**src/rtl/alarm_pkg.sv**
```systemverilog
// Shared types and default constants for the alarm sequencer.
// Used by alarm_sequencer and lockout_timer.
package alarm_pkg;

    typedef enum logic {
        IDLE = 1'b0,
        HOLD = 1'b1
    } issuer_state_t;

    localparam int DEF_MAX_FAIL       = 3;
    localparam int DEF_HOLDOFF        = 13;
    localparam int DEF_LOCKOUT_CYCLES = 1000;
    localparam int DEF_PEND_W         = 3;

endpackage

```
**src/rtl/lockout_timer.sv**
```systemverilog
// Lockout down-counter: a trigger pulse loads LOCKOUT_CYCLES.
// While the count is non-zero, locked is high.
module lockout_timer
    import alarm_pkg::*;
#(
    parameter int LOCKOUT_CYCLES = DEF_LOCKOUT_CYCLES
) (
    input  logic clk,
    input  logic rst,
    input  logic trigger,
    output logic locked
);

    localparam int CW = $clog2(LOCKOUT_CYCLES + 1);
    localparam logic [CW-1:0] LOAD = CW'(LOCKOUT_CYCLES);

    logic [CW-1:0] count;

    always_ff @(posedge clk or posedge rst) begin
        if (rst) begin
            count <= '0;
        end else if (trigger) begin
            count <= LOAD;
        end else if (count != '0) begin
            count <= count - CW'(1);
        end
    end

    assign locked = (count != '0);

endmodule

```
**src/rtl/alarm_sequencer.sv**
```systemverilog
// Turns code-check results into flasher start pulses with hold-off spacing and a failure lockout.
// Build option: define ALARM_LOCKOUT_EN to compile in the lockout timer and failure-limit lockout.
module alarm_sequencer
    import alarm_pkg::*;
#(
    parameter int MAX_FAIL       = DEF_MAX_FAIL,
    parameter int HOLDOFF        = DEF_HOLDOFF,
    parameter int LOCKOUT_CYCLES = DEF_LOCKOUT_CYCLES,
    parameter int PEND_W         = DEF_PEND_W
) (
    input  logic                            clk,
    input  logic                            rst,
    input  logic                            code_ok,
    input  logic                            code_err,
    output logic                            start,
    output logic                            locked,
    output logic [$clog2(MAX_FAIL+1)-1:0]   fail_count
);

    localparam int FW = $clog2(MAX_FAIL + 1);
    localparam int TW = $clog2(HOLDOFF);
    localparam logic [FW-1:0]     FAIL_MAX  = FW'(MAX_FAIL);
    localparam logic [TW-1:0]     HOLD_LOAD = TW'(HOLDOFF - 2);
    localparam logic [PEND_W-1:0] PEND_MAX  = '1;

    if (MAX_FAIL < 1 || HOLDOFF < 2 || LOCKOUT_CYCLES < 1 || PEND_W < 1) begin : g_bad_params
        $error("alarm_sequencer: illegal parameter value");
    end

    logic locked_int;
    logic acc_err;
    logic acc_ok;

    // An error wins over a simultaneous OK; nothing is accepted during lockout.
    assign acc_err = code_err & ~locked_int;
    assign acc_ok  = code_ok & ~code_err & ~locked_int;

    // Issuer: HOLD lasts HOLDOFF-1 cycles so backlogged starts land exactly HOLDOFF apart.
    issuer_state_t     state_q, state_d;
    logic [TW-1:0]     timer_q, timer_d;
    logic [PEND_W-1:0] pend_q, pend_d;
    logic              start_q, start_d;

    always_ff @(posedge clk or posedge rst) begin
        if (rst) begin
            state_q <= IDLE;
            timer_q <= '0;
            pend_q  <= '0;
            start_q <= 1'b0;
        end else begin
            state_q <= state_d;
            timer_q <= timer_d;
            pend_q  <= pend_d;
            start_q <= start_d;
        end
    end

    always_comb begin
        state_d = state_q;
        timer_d = timer_q;
        pend_d  = pend_q;
        start_d = 1'b0;
        case (state_q)
            IDLE: begin
                if (pend_q != '0 || acc_err) begin
                    start_d = 1'b1;
                    timer_d = HOLD_LOAD;
                    state_d = HOLD;
                    // A new error alongside a pending issue takes the freed slot.
                    if (pend_q != '0 && !acc_err) begin
                        pend_d = pend_q - PEND_W'(1);
                    end
                end
            end
            HOLD: begin
                if (acc_err && pend_q != PEND_MAX) begin
                    pend_d = pend_q + PEND_W'(1);
                end
                if (timer_q == '0) begin
                    state_d = IDLE;
                end else begin
                    timer_d = timer_q - TW'(1);
                end
            end
        endcase
    end

    logic [FW-1:0] fail_q;

`ifdef ALARM_LOCKOUT_EN
    localparam logic [FW-1:0] FAIL_LAST = FW'(MAX_FAIL - 1);

    logic trigger;

    assign trigger = acc_err && (fail_q == FAIL_LAST);

    // The internal count restarts at 0 on lockout; the output shows the limit until it ends.
    always_ff @(posedge clk or posedge rst) begin
        if (rst) begin
            fail_q <= '0;
        end else if (trigger) begin
            fail_q <= '0;
        end else if (acc_err) begin
            fail_q <= fail_q + FW'(1);
        end else if (acc_ok) begin
            fail_q <= '0;
        end
    end

    lockout_timer #(
        .LOCKOUT_CYCLES(LOCKOUT_CYCLES)
    ) u_lockout_timer (
        .clk     (clk),
        .rst     (rst),
        .trigger (trigger),
        .locked  (locked_int)
    );

    assign fail_count = locked_int ? FAIL_MAX : fail_q;
`else
    assign locked_int = 1'b0;

    always_ff @(posedge clk or posedge rst) begin
        if (rst) begin
            fail_q <= '0;
        end else if (acc_err) begin
            if (fail_q != FAIL_MAX) begin
                fail_q <= fail_q + FW'(1);
            end
        end else if (acc_ok) begin
            fail_q <= '0;
        end
    end

    assign fail_count = fail_q;
`endif

    assign start  = start_q;
    assign locked = locked_int;

endmodule

```
**config.mk**
```make
export PLATFORM = ihp-sg13g2
export DESIGN_NAME = alarm_sequencer
export DESIGN_NICKNAME = d
export VERILOG_FILES = /design/src/rtl/alarm_pkg.sv /design/src/rtl/lockout_timer.sv /design/src/rtl/alarm_sequencer.sv
export SDC_FILE = /design/constraint.sdc
export NUM_CORES = 1
export LEC_CHECK = 0
export BUFFER_PORTS_ARGS = -buffer_cell sg13g2_buf_4
export CAP_MARGIN = 20
export CORE_AREA = 18 18 81 84
export CTS_CLUSTER_DIAMETER = 80
export DETAILED_ROUTE_END_ITERATION = 12
export DIE_AREA = 0 0 99 102
export PLACE_DENSITY = 0.52
export REMOVE_ABC_BUFFERS = 1
export SYNTH_ARGS = -nofsm -noshare
export SYNTH_HDL_FRONTEND = slang
export SYNTH_SLANG_ARGS = --single-unit
```
**constraint.sdc**
```tcl
create_clock -name clk -period 1.5 [get_ports clk]
set_clock_uncertainty 0.15 [all_clocks]
set_input_delay 0.3 -clock clk [delete_from_list [all_inputs] [get_ports clk]]
set_output_delay 0.3 -clock clk [all_outputs]
set_load 0.03 [all_outputs]
```
# After elaboration in Yosys (flattened, before gate mapping)
# Cells that the tools add are included.
# Widths: inputs -> output; s select.
# word_totals
input_bits,4
reg_bits,11
# op_classes
n_bitwise,3
add_sub_neg,4
n_mux,14
reduce_logical,10
n_eq_ne,7
# op_table
op,count
$mux 3,3
$mux 4,2
$ne 2x2->1 const B,4
$pmux 4 s2,1
$mux 2,3
$pmux 3 s2,1
$logic_not 4->1,1
$ne 2x1->1 const B,2
$reduce_and 2->1,2
$sub 4x1->4 const B,1
$add 3x1->3 const B,1
$mux 1,3
$ne 3x3->1 const B,1
$reduce_and 3->1,1
$reduce_bool 3->1,1
$sub 3x1->3 const B,1
$add 2x1->2 const B,1
$logic_and 1x1->1,2
$not 1->1,2
$pmux 1 s2,1
$reduce_bool 2->1,1
$and 1x1->1,1
$logic_not 1->1,1
$logic_or 1x1->1,1

# Logic depth before layout (Yosys ltp)
# Gate-level depths: netlist of run 1.
# depth
word_depth,5
ltp_mapped,4
ltp_nobuf,3

# Least setup slack after synthesis of run 1
# Ideal clock, no wire load.
# synth_timing
path_type,input to register
startpoint,in code_err
endpoint,reg timer_q[2]
setup_time_ns,0.127
cell_stages,4
path_slack_ns,0.428
path_buffers,1
t_arrival_ns,0.795
cell_sequence,buf_8 or4_1 mux2_1 o21ai_1
# synth_between
elab_chain_len,3
# synth_rtl
element,line,rtl
start: declaration,alarm_sequencer.sv:14,"input logic code_err,"
$logic_or 1x1->1,alarm_sequencer.sv:65,if (pend_q != '0 || acc_err) begin
$ne 2x2->1 (no line),n/a,
$reduce_and 2->1 (no line),n/a,
end signal: assignment,alarm_sequencer.sv:52,timer_q <= timer_d;
end: declaration,alarm_sequencer.sv:40,"logic [TW-1:0] timer_q, timer_d;"
# Every way passes these cells.
# A chain may end at the register's enable or synchronous reset.

# Final worst setup path of run 1
# layout_timing
startpoint,reg pend_q[0]
endpoint,reg timer_q[2]
# layout_between
elab_chain_len,4
# layout_rtl
element,line,rtl
start: declaration,alarm_sequencer.sv:41,"logic [PEND_W-1:0] pend_q, pend_d;"
start signal: assignment,alarm_sequencer.sv:53,pend_q <= pend_d;
$reduce_bool 3->1,alarm_sequencer.sv:65,
$logic_or 1x1->1,alarm_sequencer.sv:65,
$ne 2x2->1 (no line),n/a,
$reduce_and 2->1 (no line),n/a,
# Every way passes these cells.

==> flow_summary.yaml, run 1 <==
floorplanning:
  core_sq_um: 4010
  io_pins: 8
  dieArea_sq_um: 10100
  taps: 0
  die_y_um: 102
  dieWidth_um: 99
  fp-row-count: 17
  initial_core_util_pct: 26.43
sta:
  drv_fanout: 0
  finalSetupViolations: 0
  tns_ns: 0
  finalHoldViolations: 0
  drv_slew: 0
  clock.fmax_mhz: 1015
  grt_setup_unrepaired: "no"
  slew_headroom_pct: 90.63
  min_period_ns: 0.9848
  fin_crit_sh_pct: 65.65
  whs_ns: 0.1238
  worst_pin_slew_ns: 0.2349
cts:
  holdBufCountCts: 0
  htree_levels: 1
  cts_resized: 0
  clockBufferDepth: 2
  cts_setup_buffers: 0
  clk_pin_slew_ns: 0.07
  cts_inserted_buffers: 3
  clock-sinks: 11
  root_buffer: "buf_2"
  cts_tree: "built"
  clk_latency_ns: 0.17
drt:
  post_drt_wl_per_cell_um: 20.18
  vias: 480
  drtIter0Drc: 22
  wirelength_um: 1554
  via_per_inst: 6.234
  antenna_left: 0
  dr.pass1.iters: 4
  drc: 0
grt:
  grt_overflow_total: 0
  grt_max_degree: 9
  grt_pass1_vias: 452
  antenna_found_initial: 0
  grt_util_all_layers_pct: 2.399
  grt_first_pass_wirelength_um: 2577
worst_setup_path:
  worstSetupStartpointType: "flip-flop"
  end_kind: "flip-flop"
  critical_path_class: "reg -> reg"
  worstPathArrival_ns: 0.88
  worstPathMaxFanout: 7
  required_ns: 1.39
layout:
  layout-drive-gt1-share_pct: 11.69
  num_antenna_cells: 0
  area_delta_synth_final_pct: 10.45
  num-nets-final: 82
  instances_no_fill: 77
pwr:
  clkPwrFrac_pct: 16.9
  seqPwrFrac_pct: 70.5
  irDropWorstVdd_uv: 896.7
  comb_power_share_pct: 12.6
  power.density_nw_per_um2: 530.2
  swShare_pct: 19.91
  p_sw_uw: 123.5
  p_leak_uw: 0.1805
  p_int_uw: 496.8
yosys:
  synthTopCellsByCount: "dfrbpq_1, inv_1, o21ai_1"
  synth.most_common_cell: "dfrbpq_1"
  synth-xor-area-share_pct: 0
  synth_compound_area_share_pct: 12.67
  post_synth_inst_count: 66
  syn_area_sq_um: 1060
  yosys_warnings: 1
  synthMuxAreaShare_pct: 1.712
  synthSimpleGateAreaFrac_pct: 27.40
  ys_seq_area_share_pct: 50.86
  synth_top_area_share_pct: 50.86
  postSynthAreaPerCell_sq_um: 16.05
  yosysTopAreaCell: "dfrbpq_1"
  yosysUniqueCellTypes: 24
  ys.flop_type: "dfrbpq_1"
  synth_area_leaders: "dfrbpq_1, o21ai_1, a21oi_1"
  synth_comb_area_leader: "simple AND/OR/NAND/NOR gates"
  ys_ff_latch: 11
placed_design:
  dp_hpwl_um: 1187
  portBuffers: 6
  finalWeightedCongestion: 0.4355
  place_inst: 73
hold_path:
  hold_class: "in -> reg"
run_status:
  status: "complete, no violations"
flow_run:
  cap_violations: 0
[layer usage]
metal	GRT usage (%)	up-vias	wire, um
Metal4	0	0	40
Metal3	3.493	8	709
Metal5	0	-	0
Metal1	-	258	-
Metal2	6.394	214	804
[cell type report]
type                            count  area [sq um]
Clock buffer                        3         27.22
Clock inverter                      1         5.443
Fill cell                         281          2840
Inverter                            6         32.66
Multi-Input combinational cell     45         442.7
Sequential cell                    11         538.9
Tie cell                            1         7.258
Timing Repair Buffer               10         116.1
[cell families after synthesis]
logic type | Yosys count
compound gates | 14
buf+inv | 9
flops | 11
mux | 1
other cells | 1
simple gates | 30
[critical path, cell delays in order, from the launching register on]
cell,delay (ns)
dfrbpq_1,0.24
or4_1,0.26
mux2_1,0.14
o21ai_1,0.08
[layout by cell type (no fill, tap or decap), drive strengths merged]
cell	count
a21o	1
a21oi	5
a22oi	2
and2	2
and3	1
buf	13
dfrbpq	11
inv	7
mux2	1
nand2	3
nand2b	1
nand3	5
nand3b	3
nand4	1
nor2	4
nor2b	2
nor3	1
nor4	1
o21ai	6
or2	3
or3	2
or4	1
tielo	1
[registers in the layout, summed over array words and instances, names as in the netlist]
name and count:
timer_q 4, pend_q 3, fail_count 2, start 1, state_q 1
[power by group through the flow]
stage,logic (uW),clock network [uW],registers [uW]
after detailed placement,77.8,0,443
final,78.0,105,438
after floorplan,46.3,0,445
after global placement,78.3,0,443
after global routing,86.8,122,439
after CTS,78.4,110,437
[through the flow]
step | area (sq um) | total power [uW] | setup WS [ns] | utilization, %
after floorplan | 1022 | 491.6 | 0.5003 | -
after global placement | 1138 | 521.3 | 0.3871 | 28.37
after detailed placement | 1138 | 520.9 | 0.3672 | 28.37
after CTS | 1170 | 624.8 | 0.5128 | 29.19
after global routing | 1170 | 648.1 | 0.4513 | 29.19
final | 1170 | 620.5 | 0.5153 | 29.19
[worst paths after layout]
path | start | cells past startpoint | slack [ns] | end
worst max-delay path | pend_q[0]$_DFFE_PP0P_ | 3 | 0.52 | timer_q[2]$_DFFE_PP0P_
worst min-delay path | code_ok | 2 | 0.12 | fail_count[1]$_DFFE_PP0P_
worst max register to register | pend_q[0]$_DFFE_PP0P_ | 3 | 0.52 | timer_q[2]$_DFFE_PP0P_
worst min register to register | fail_count[1]$_DFFE_PP0P_ | 2 | 0.17 | fail_count[1]$_DFFE_PP0P_
max in group asynchronous | rst | 3 | 0.65 | state_q$_DFF_PP0_
min in group asynchronous | rst | 2 | 0.24 | fail_count[0]$_DFFE_PP0P_
No activity file was read; power rests on OpenSTA's default activity.
==> run 2: changes to the inputs <==
--- a/config.mk
+++ b/config.mk
@@ -11,7 +11,7 @@
 export CTS_CLUSTER_DIAMETER = 80
 export DETAILED_ROUTE_END_ITERATION = 12
 export DIE_AREA = 0 0 99 102
-export PLACE_DENSITY = 0.52
+export PLACE_DENSITY = 0.53
 export REMOVE_ABC_BUFFERS = 1
 export SYNTH_ARGS = -nofsm -noshare
 export SYNTH_HDL_FRONTEND = slang
==> constraint.sdc (replaced) <==
create_clock -name clk -period 0.9 [get_ports clk]
set_clock_uncertainty 0.15 [all_clocks]
set_input_delay 0.18 -clock clk [delete_from_list [all_inputs] [get_ports clk]]
set_output_delay 0.18 -clock clk [all_outputs]
set_load 0.03 [all_outputs]
==> flow_summary.yaml, run 2 (synthesis results as in run 1) <==
run_status:
  status: "complete, but fails checks"
  violations: "setup timing"
cts:
  clock-sinks: 11
  holdBufCountCts: 0
  cts_inserted_buffers: 3
  clk_pin_slew_ns: 0.07
  root_buffer: "buf_2"
  clk_latency_ns: 0.16
  clockBufferDepth: 2
  htree_levels: 1
  cts_tree: "built"
pwr:
  clkPwrFrac_pct: 15.6
  seqPwrFrac_pct: 64.9
  p_sw_uw: 217.1
  irDropWorstVdd_uv: 2862
  swShare_pct: 19.90
  power.density_nw_per_um2: 840.9
  comb_power_share_pct: 19.5
  p_leak_uw: 0.1777
  p_int_uw: 873.6
layout:
  num_antenna_cells: 0
  instances_no_fill: 87
  largest-register: "timer_q"
  fill_cells: 259
  num-nets-final: 92
  final-seq-area_sq_um: 538.9
  layout-drive-gt1-share_pct: 19.54
  final_common_cell: "dfrbpq_1"
  largest_reg_flops: 4
  area_delta_synth_final_pct: 22.43
  multi_input_comb_area_sq_um: 457.2
  final_area_sq_um: 1297
  layout_common_cells: "dfrbpq_1, buf_1, inv_1, buf_2"
drt:
  antenna_left: 0
  metal2_length_um: 1025
  post_drt_wl_per_cell_um: 20.78
  metal3_wirelength_um: 729
  drtIter0Drc: 39
  dr.pass1.iters: 4
  drc: 0
  via_per_inst: 6.023
  wirelength_um: 1808
  vias: 524
  wl_metal4_um: 53
sta:
  whs_ns: 0.02423
  finalSetupViolations: 6
  drv_slew: 0
  fin_crit_sh_pct: 106.3
  grt_setup_unrepaired: "yes"
  min_period_ns: 0.9564
  layout_setup_ws_ns: -0.05637
  drv_fanout: 0
  clock.fmax_mhz: 1046
  worst_pin_slew_ns: 0.1914
  slew_headroom_pct: 92.36
  finalHoldViolations: 0
floorplanning:
  core_sq_um: 4010
  dieWidth_um: 99
  taps: 0
  initial_core_util_pct: 26.43
  die_y_um: 102
  io_pins: 8
  dieArea_sq_um: 10100
  fp-row-count: 17
placed_design:
  place_area_sq_um: 1234
  place_inst: 81
  finalWeightedCongestion: 0.4511
  dp_hpwl_um: 1340
  portBuffers: 6
grt:
  grt_max_degree: 8
  grt_util_all_layers_pct: 2.628
  grt_first_pass_wirelength_um: 2952
  antenna_found_initial: 0
  grt_pass1_vias: 528
  grt_overflow_total: 0
worst_setup_path:
  cp_top_family: "simple AND/OR/NAND/NOR gates"
  critical_path_class: "reg -> reg"
  crit_slowest_cell: "or4_1"
  crit_buf_inv: 1
  required_ns: 0.80
  worstPathArrival_ns: 0.85
  end_kind: "flip-flop"
  worstSetupStartpointType: "flip-flop"
  worstPathMaxFanout: 5
  cp_cell_sequence: "or4_1 > buf_1 > nor2_2 > a22oi_1"
  cp_slowest_stage_delay_ns: 0.26
flow_run:
  cap_violations: 0
hold_path:
  hold_class: "in -> reg"
==> run 2: final cells by class <==
cell class,count,area share (%)
flip-flops and latches,11,41.54
multi-input cells,45,35.24
repair buffers,20,17.62
inverters,6,2.517
clock buffers,3,2.098
tie cells,1,0.5594
clock inverters,1,0.4196
==> run 2: final timing paths <==
path                       slack [ns]                 startpoint  depth (start not counted)                         to
min in group asynchronous        0.13                        rst                          2  fail_count[0]$_DFFE_PP0P_
max reg2reg                     -0.06      pend_q[2]$_DFFE_PP0P_                          4     timer_q[0]$_DFFE_PP0P_
max                             -0.06      pend_q[2]$_DFFE_PP0P_                          4     timer_q[0]$_DFFE_PP0P_
max in group asynchronous        0.28                        rst                          3      pend_q[1]$_DFFE_PP0P_
min reg2reg                      0.16  fail_count[1]$_DFFE_PP0P_                          2  fail_count[1]$_DFFE_PP0P_
min                              0.02                    code_ok                          2  fail_count[1]$_DFFE_PP0P_
==> run 2: per-layer routing <==
| layer | track usage, % | up-vias | share of wire, % |
|---|---|---|---|
| Metal1 | - | 277 | - |
| Metal4 | 0.04701 | 0 | 2.9 |
| Metal2 | 7.475 | 227 | 57 |
| Metal3 | 3.419 | 20 | 40 |
| Metal5 | 0 | - | 0 |
==> run 2: what timing repair did <==
action | 4_1_cts | 5_1_grt
pin swaps | 1 | 2
setup buffers | 1 | 1
gates resized for setup | 1 | 2
setup endpoints to repair | 4 | 8
==> run 2: worst register-to-register path: stages (launching register included) <==
cell and delay [ns]:
dfrbpq_1 0.19, or4_1 0.26, buf_1 0.11, nor2_2 0.06, a22oi_1 0.07
==> run 2: power by group through the flow <==
| stage | registers, uW | clock network [uW] | logic, uW |
|---|---|---|---|
| floorplan | 742 | 0 | 77.2 |
| global placement | 721 | 0 | 199 |
| detailed placement | 721 | 0 | 206 |
| CTS | 709 | 177 | 208 |
| global route | 711 | 195 | 235 |
| finish | 708 | 170 | 212 |
==> run 2: stage by stage <==
step | power [uW] | worst slack (ns) | util (%) | TNS (ns)
floorplan | 819.3 | -0.01724 | - | -0.01724
global placement | 920.0 | -0.09282 | 30.77 | -0.4127
detailed placement | 926.6 | -0.1173 | 30.77 | -0.4889
CTS | 1094 | -0.03993 | 32.04 | -0.09972
global route | 1141 | -0.1253 | 32.35 | -0.6906
finish | 1091 | -0.05637 | 32.35 | -0.1671
==> run 3: changes to the inputs <==
--- a/config.mk
+++ b/config.mk
@@ -13,6 +13,8 @@
 export DIE_AREA = 0 0 99 102
 export PLACE_DENSITY = 0.53
 export REMOVE_ABC_BUFFERS = 1
+export SKIP_CTS_REPAIR_TIMING = 1
 export SYNTH_ARGS = -nofsm -noshare
 export SYNTH_HDL_FRONTEND = slang
+export SYNTH_HIERARCHICAL = 1
 export SYNTH_SLANG_ARGS = --single-unit
==> flow_summary.yaml, run 3 <==
drt:
  wl_metal4_um: 103
  via_per_inst: 6.138
  antenna_left: 0
  post_drt_wl_per_cell_um: 20.97
  vias: 534
  drtIter0Drc: 38
  drc: 0
  metal2_length_um: 990
  metal3_wirelength_um: 730
  wirelength_um: 1824
  dr.pass1.iters: 4
hold_path:
  hold_class: "in -> reg"
  hold_depth: 2
cts:
  htree_levels: 1
  cts_inserted_buffers: 3
  cts_tree: "built"
  root_buffer: "buf_2"
  clockBufferDepth: 2
  clock-sinks: 11
  clk_pin_slew_ns: 0.07
  clk_latency_ns: 0.16
sta:
  clock.fmax_mhz: 1052
  grt_setup_unrepaired: "yes"
  worst_pin_slew_ns: 0.2017
  min_period_ns: 0.9505
  layout_setup_ws_ns: -0.05053
  slew_headroom_pct: 91.96
  drv_slew: 0
  drv_fanout: 0
  finalHoldViolations: 0
  fin_crit_sh_pct: 105.6
  finalSetupViolations: 5
grt:
  antenna_found_initial: 0
  grt_first_pass_wirelength_um: 2930
  use_metal4_pct: 0.04701
  grt_overflow_total: 0
  grt_max_degree: 8
  top_usage_layer: "Metal2"
  grt.metal3_usage_pct: 3.382
  grt_util_all_layers_pct: 2.607
  metal2_usage_pct: 7.428
  grt_pass1_vias: 528
worst_setup_path:
  worstPathMaxFanout: 5
  end_kind: "flip-flop"
  cp_common_cell: "a21oi_1"
  worstSetupStartpointType: "flip-flop"
  required_ns: 0.79
  worstPathArrival_ns: 0.84
  critical_path_class: "reg -> reg"
  cp_slowest_stage_delay_ns: 0.24
  cp_cell_sequence: "or4_1 > buf_1 > a21oi_1 > a21oi_1"
  crit_slowest_cell: "or4_1"
  r2r_cells: 4
floorplanning:
  dieArea_sq_um: 10100
  fp-row-count: 17
  initial_core_util_pct: 26.43
  die_y_um: 102
  dieWidth_um: 99
  io_pins: 8
  taps: 0
  core_sq_um: 4010
layout:
  layout-drive-gt1-share_pct: 19.54
  layout_common_cells: "dfrbpq_1, buf_1, inv_1, buf_2"
  final_common_cell: "dfrbpq_1"
  num-nets-final: 92
  largest-register: "timer_q"
  fill_cells: 262
  num_antenna_cells: 0
  fin_util_pct: 32.35
  area_delta_synth_final_pct: 22.43
  largest_reg_flops: 4
yosys:
  postSynthAreaPerCell_sq_um: 16.05
  post_synth_inst_count: 66
  synth.most_common_cell: "dfrbpq_1"
  ys.flop_type: "dfrbpq_1"
  ys_seq_area_share_pct: 50.86
  ys_ff_latch: 11
  synth_area_leaders: "dfrbpq_1, o21ai_1, a21oi_1"
  synth_top_area_share_pct: 50.86
  yosys_warnings: 3
  yosysUniqueCellTypes: 24
  yosysTopAreaCell: "dfrbpq_1"
  synthTopCellsByCount: "dfrbpq_1, inv_1, o21ai_1"
  syn_area_sq_um: 1060
pwr:
  irDropWorstVdd_uv: 4105
  p_sw_uw: 220.9
  p_total_uw: 1094
  p_int_uw: 873.3
  power.density_nw_per_um2: 843.6
  comb_power_share_pct: 19.4
  p_leak_uw: 0.1772
  clkPwrFrac_pct: 15.9
  swShare_pct: 20.18
  seqPwrFrac_pct: 64.7
run_status:
  status: "complete, but fails checks"
  violations: "setup timing"
flow_run:
  cap_violations: 0
placed_design:
  finalWeightedCongestion: 0.4511
  portBuffers: 6
  dp_hpwl_um: 1340
run 3: cell families (layout without fill, tap and decap cells):
family	after synthesis	after routing	share of synthesized area (%)
compound gates	14	14	12.67
buf+inv	9	30	6.679
flops	11	11	50.86
mux	1	1	1.712
other cells	1	1	0.6850
simple gates	30	30	27.40
run 3: power by group through the flow:
stage	sequential (uW)	combinational [uW]	clock [uW]
6_report	708	212	174
4_1_cts	709	206	177
3_3_place_gp	721	199	0
3_5_place_dp	721	206	0
2_1_floorplan	742	77.2	0
5_1_grt	711	235	195
run 3: worst max-delay path, delay by kind of cell (launching register included):
kind / cells / cell delay [ns]
AO/OA/AOI/OAI: 2 / 0.14
buffers and inverters: 1 / 0.09
flip-flops: 1 / 0.21
AND/OR/NAND/NOR: 1 / 0.24
run 3: layout make-up:
| cell class | instances | area (sq um) | area share [%] |
|---|---|---|---|
| inverters | 6 | 32.66 | 2.517 |
| multi-input cells | 45 | 457.2 | 35.24 |
| flip-flops and latches | 11 | 538.9 | 41.54 |
| tie cells | 1 | 7.258 | 0.5594 |
| repair buffers | 20 | 228.6 | 17.62 |
| clock inverters | 1 | 5.443 | 0.4196 |
| clock buffers | 3 | 27.22 | 2.098 |
run 3: metrics by stage:
stage | std cells | setup TNS (ns) | hold WS [ns] | instance area (sq um) | setup slack (ns)
floorplan | 63 | -0.01724 | 0.1068 | 1022 | -0.01724
global placement | 81 | -0.4127 | 0.1475 | 1234 | -0.09282
detailed placement | 81 | -0.4889 | 0.1447 | 1234 | -0.1173
CTS | 85 | -0.1545 | 0.01688 | 1266 | -0.07024
global route | 87 | -0.6684 | 0.01466 | 1297 | -0.1217
finish | 87 | -0.1605 | 0.02018 | 1297 | -0.05053
run 3: per-layer routing:
layer / share of wire (%) / up-vias
Metal5: 0 / -
Metal4: 5.6 / 0
Metal3: 40 / 26
Metal2: 54 / 233
Metal1: - / 275
run 3: worst paths after layout:
path | start | slack (ns) | endpoint
worst max-delay path | pend_q[0]$_DFFE_PP0P_ | -0.05 | timer_q[3]$_DFFE_PP0P_
worst min-delay path | code_ok | 0.02 | fail_count[1]$_DFFE_PP0P_
worst max register to register | pend_q[0]$_DFFE_PP0P_ | -0.05 | timer_q[3]$_DFFE_PP0P_
worst min register to register | fail_count[1]$_DFFE_PP0P_ | 0.16 | fail_count[1]$_DFFE_PP0P_
max in group asynchronous | rst | 0.28 | pend_q[1]$_DFFE_PP0P_
min in group asynchronous | rst | 0.13 | fail_count[0]$_DFFE_PP0P_
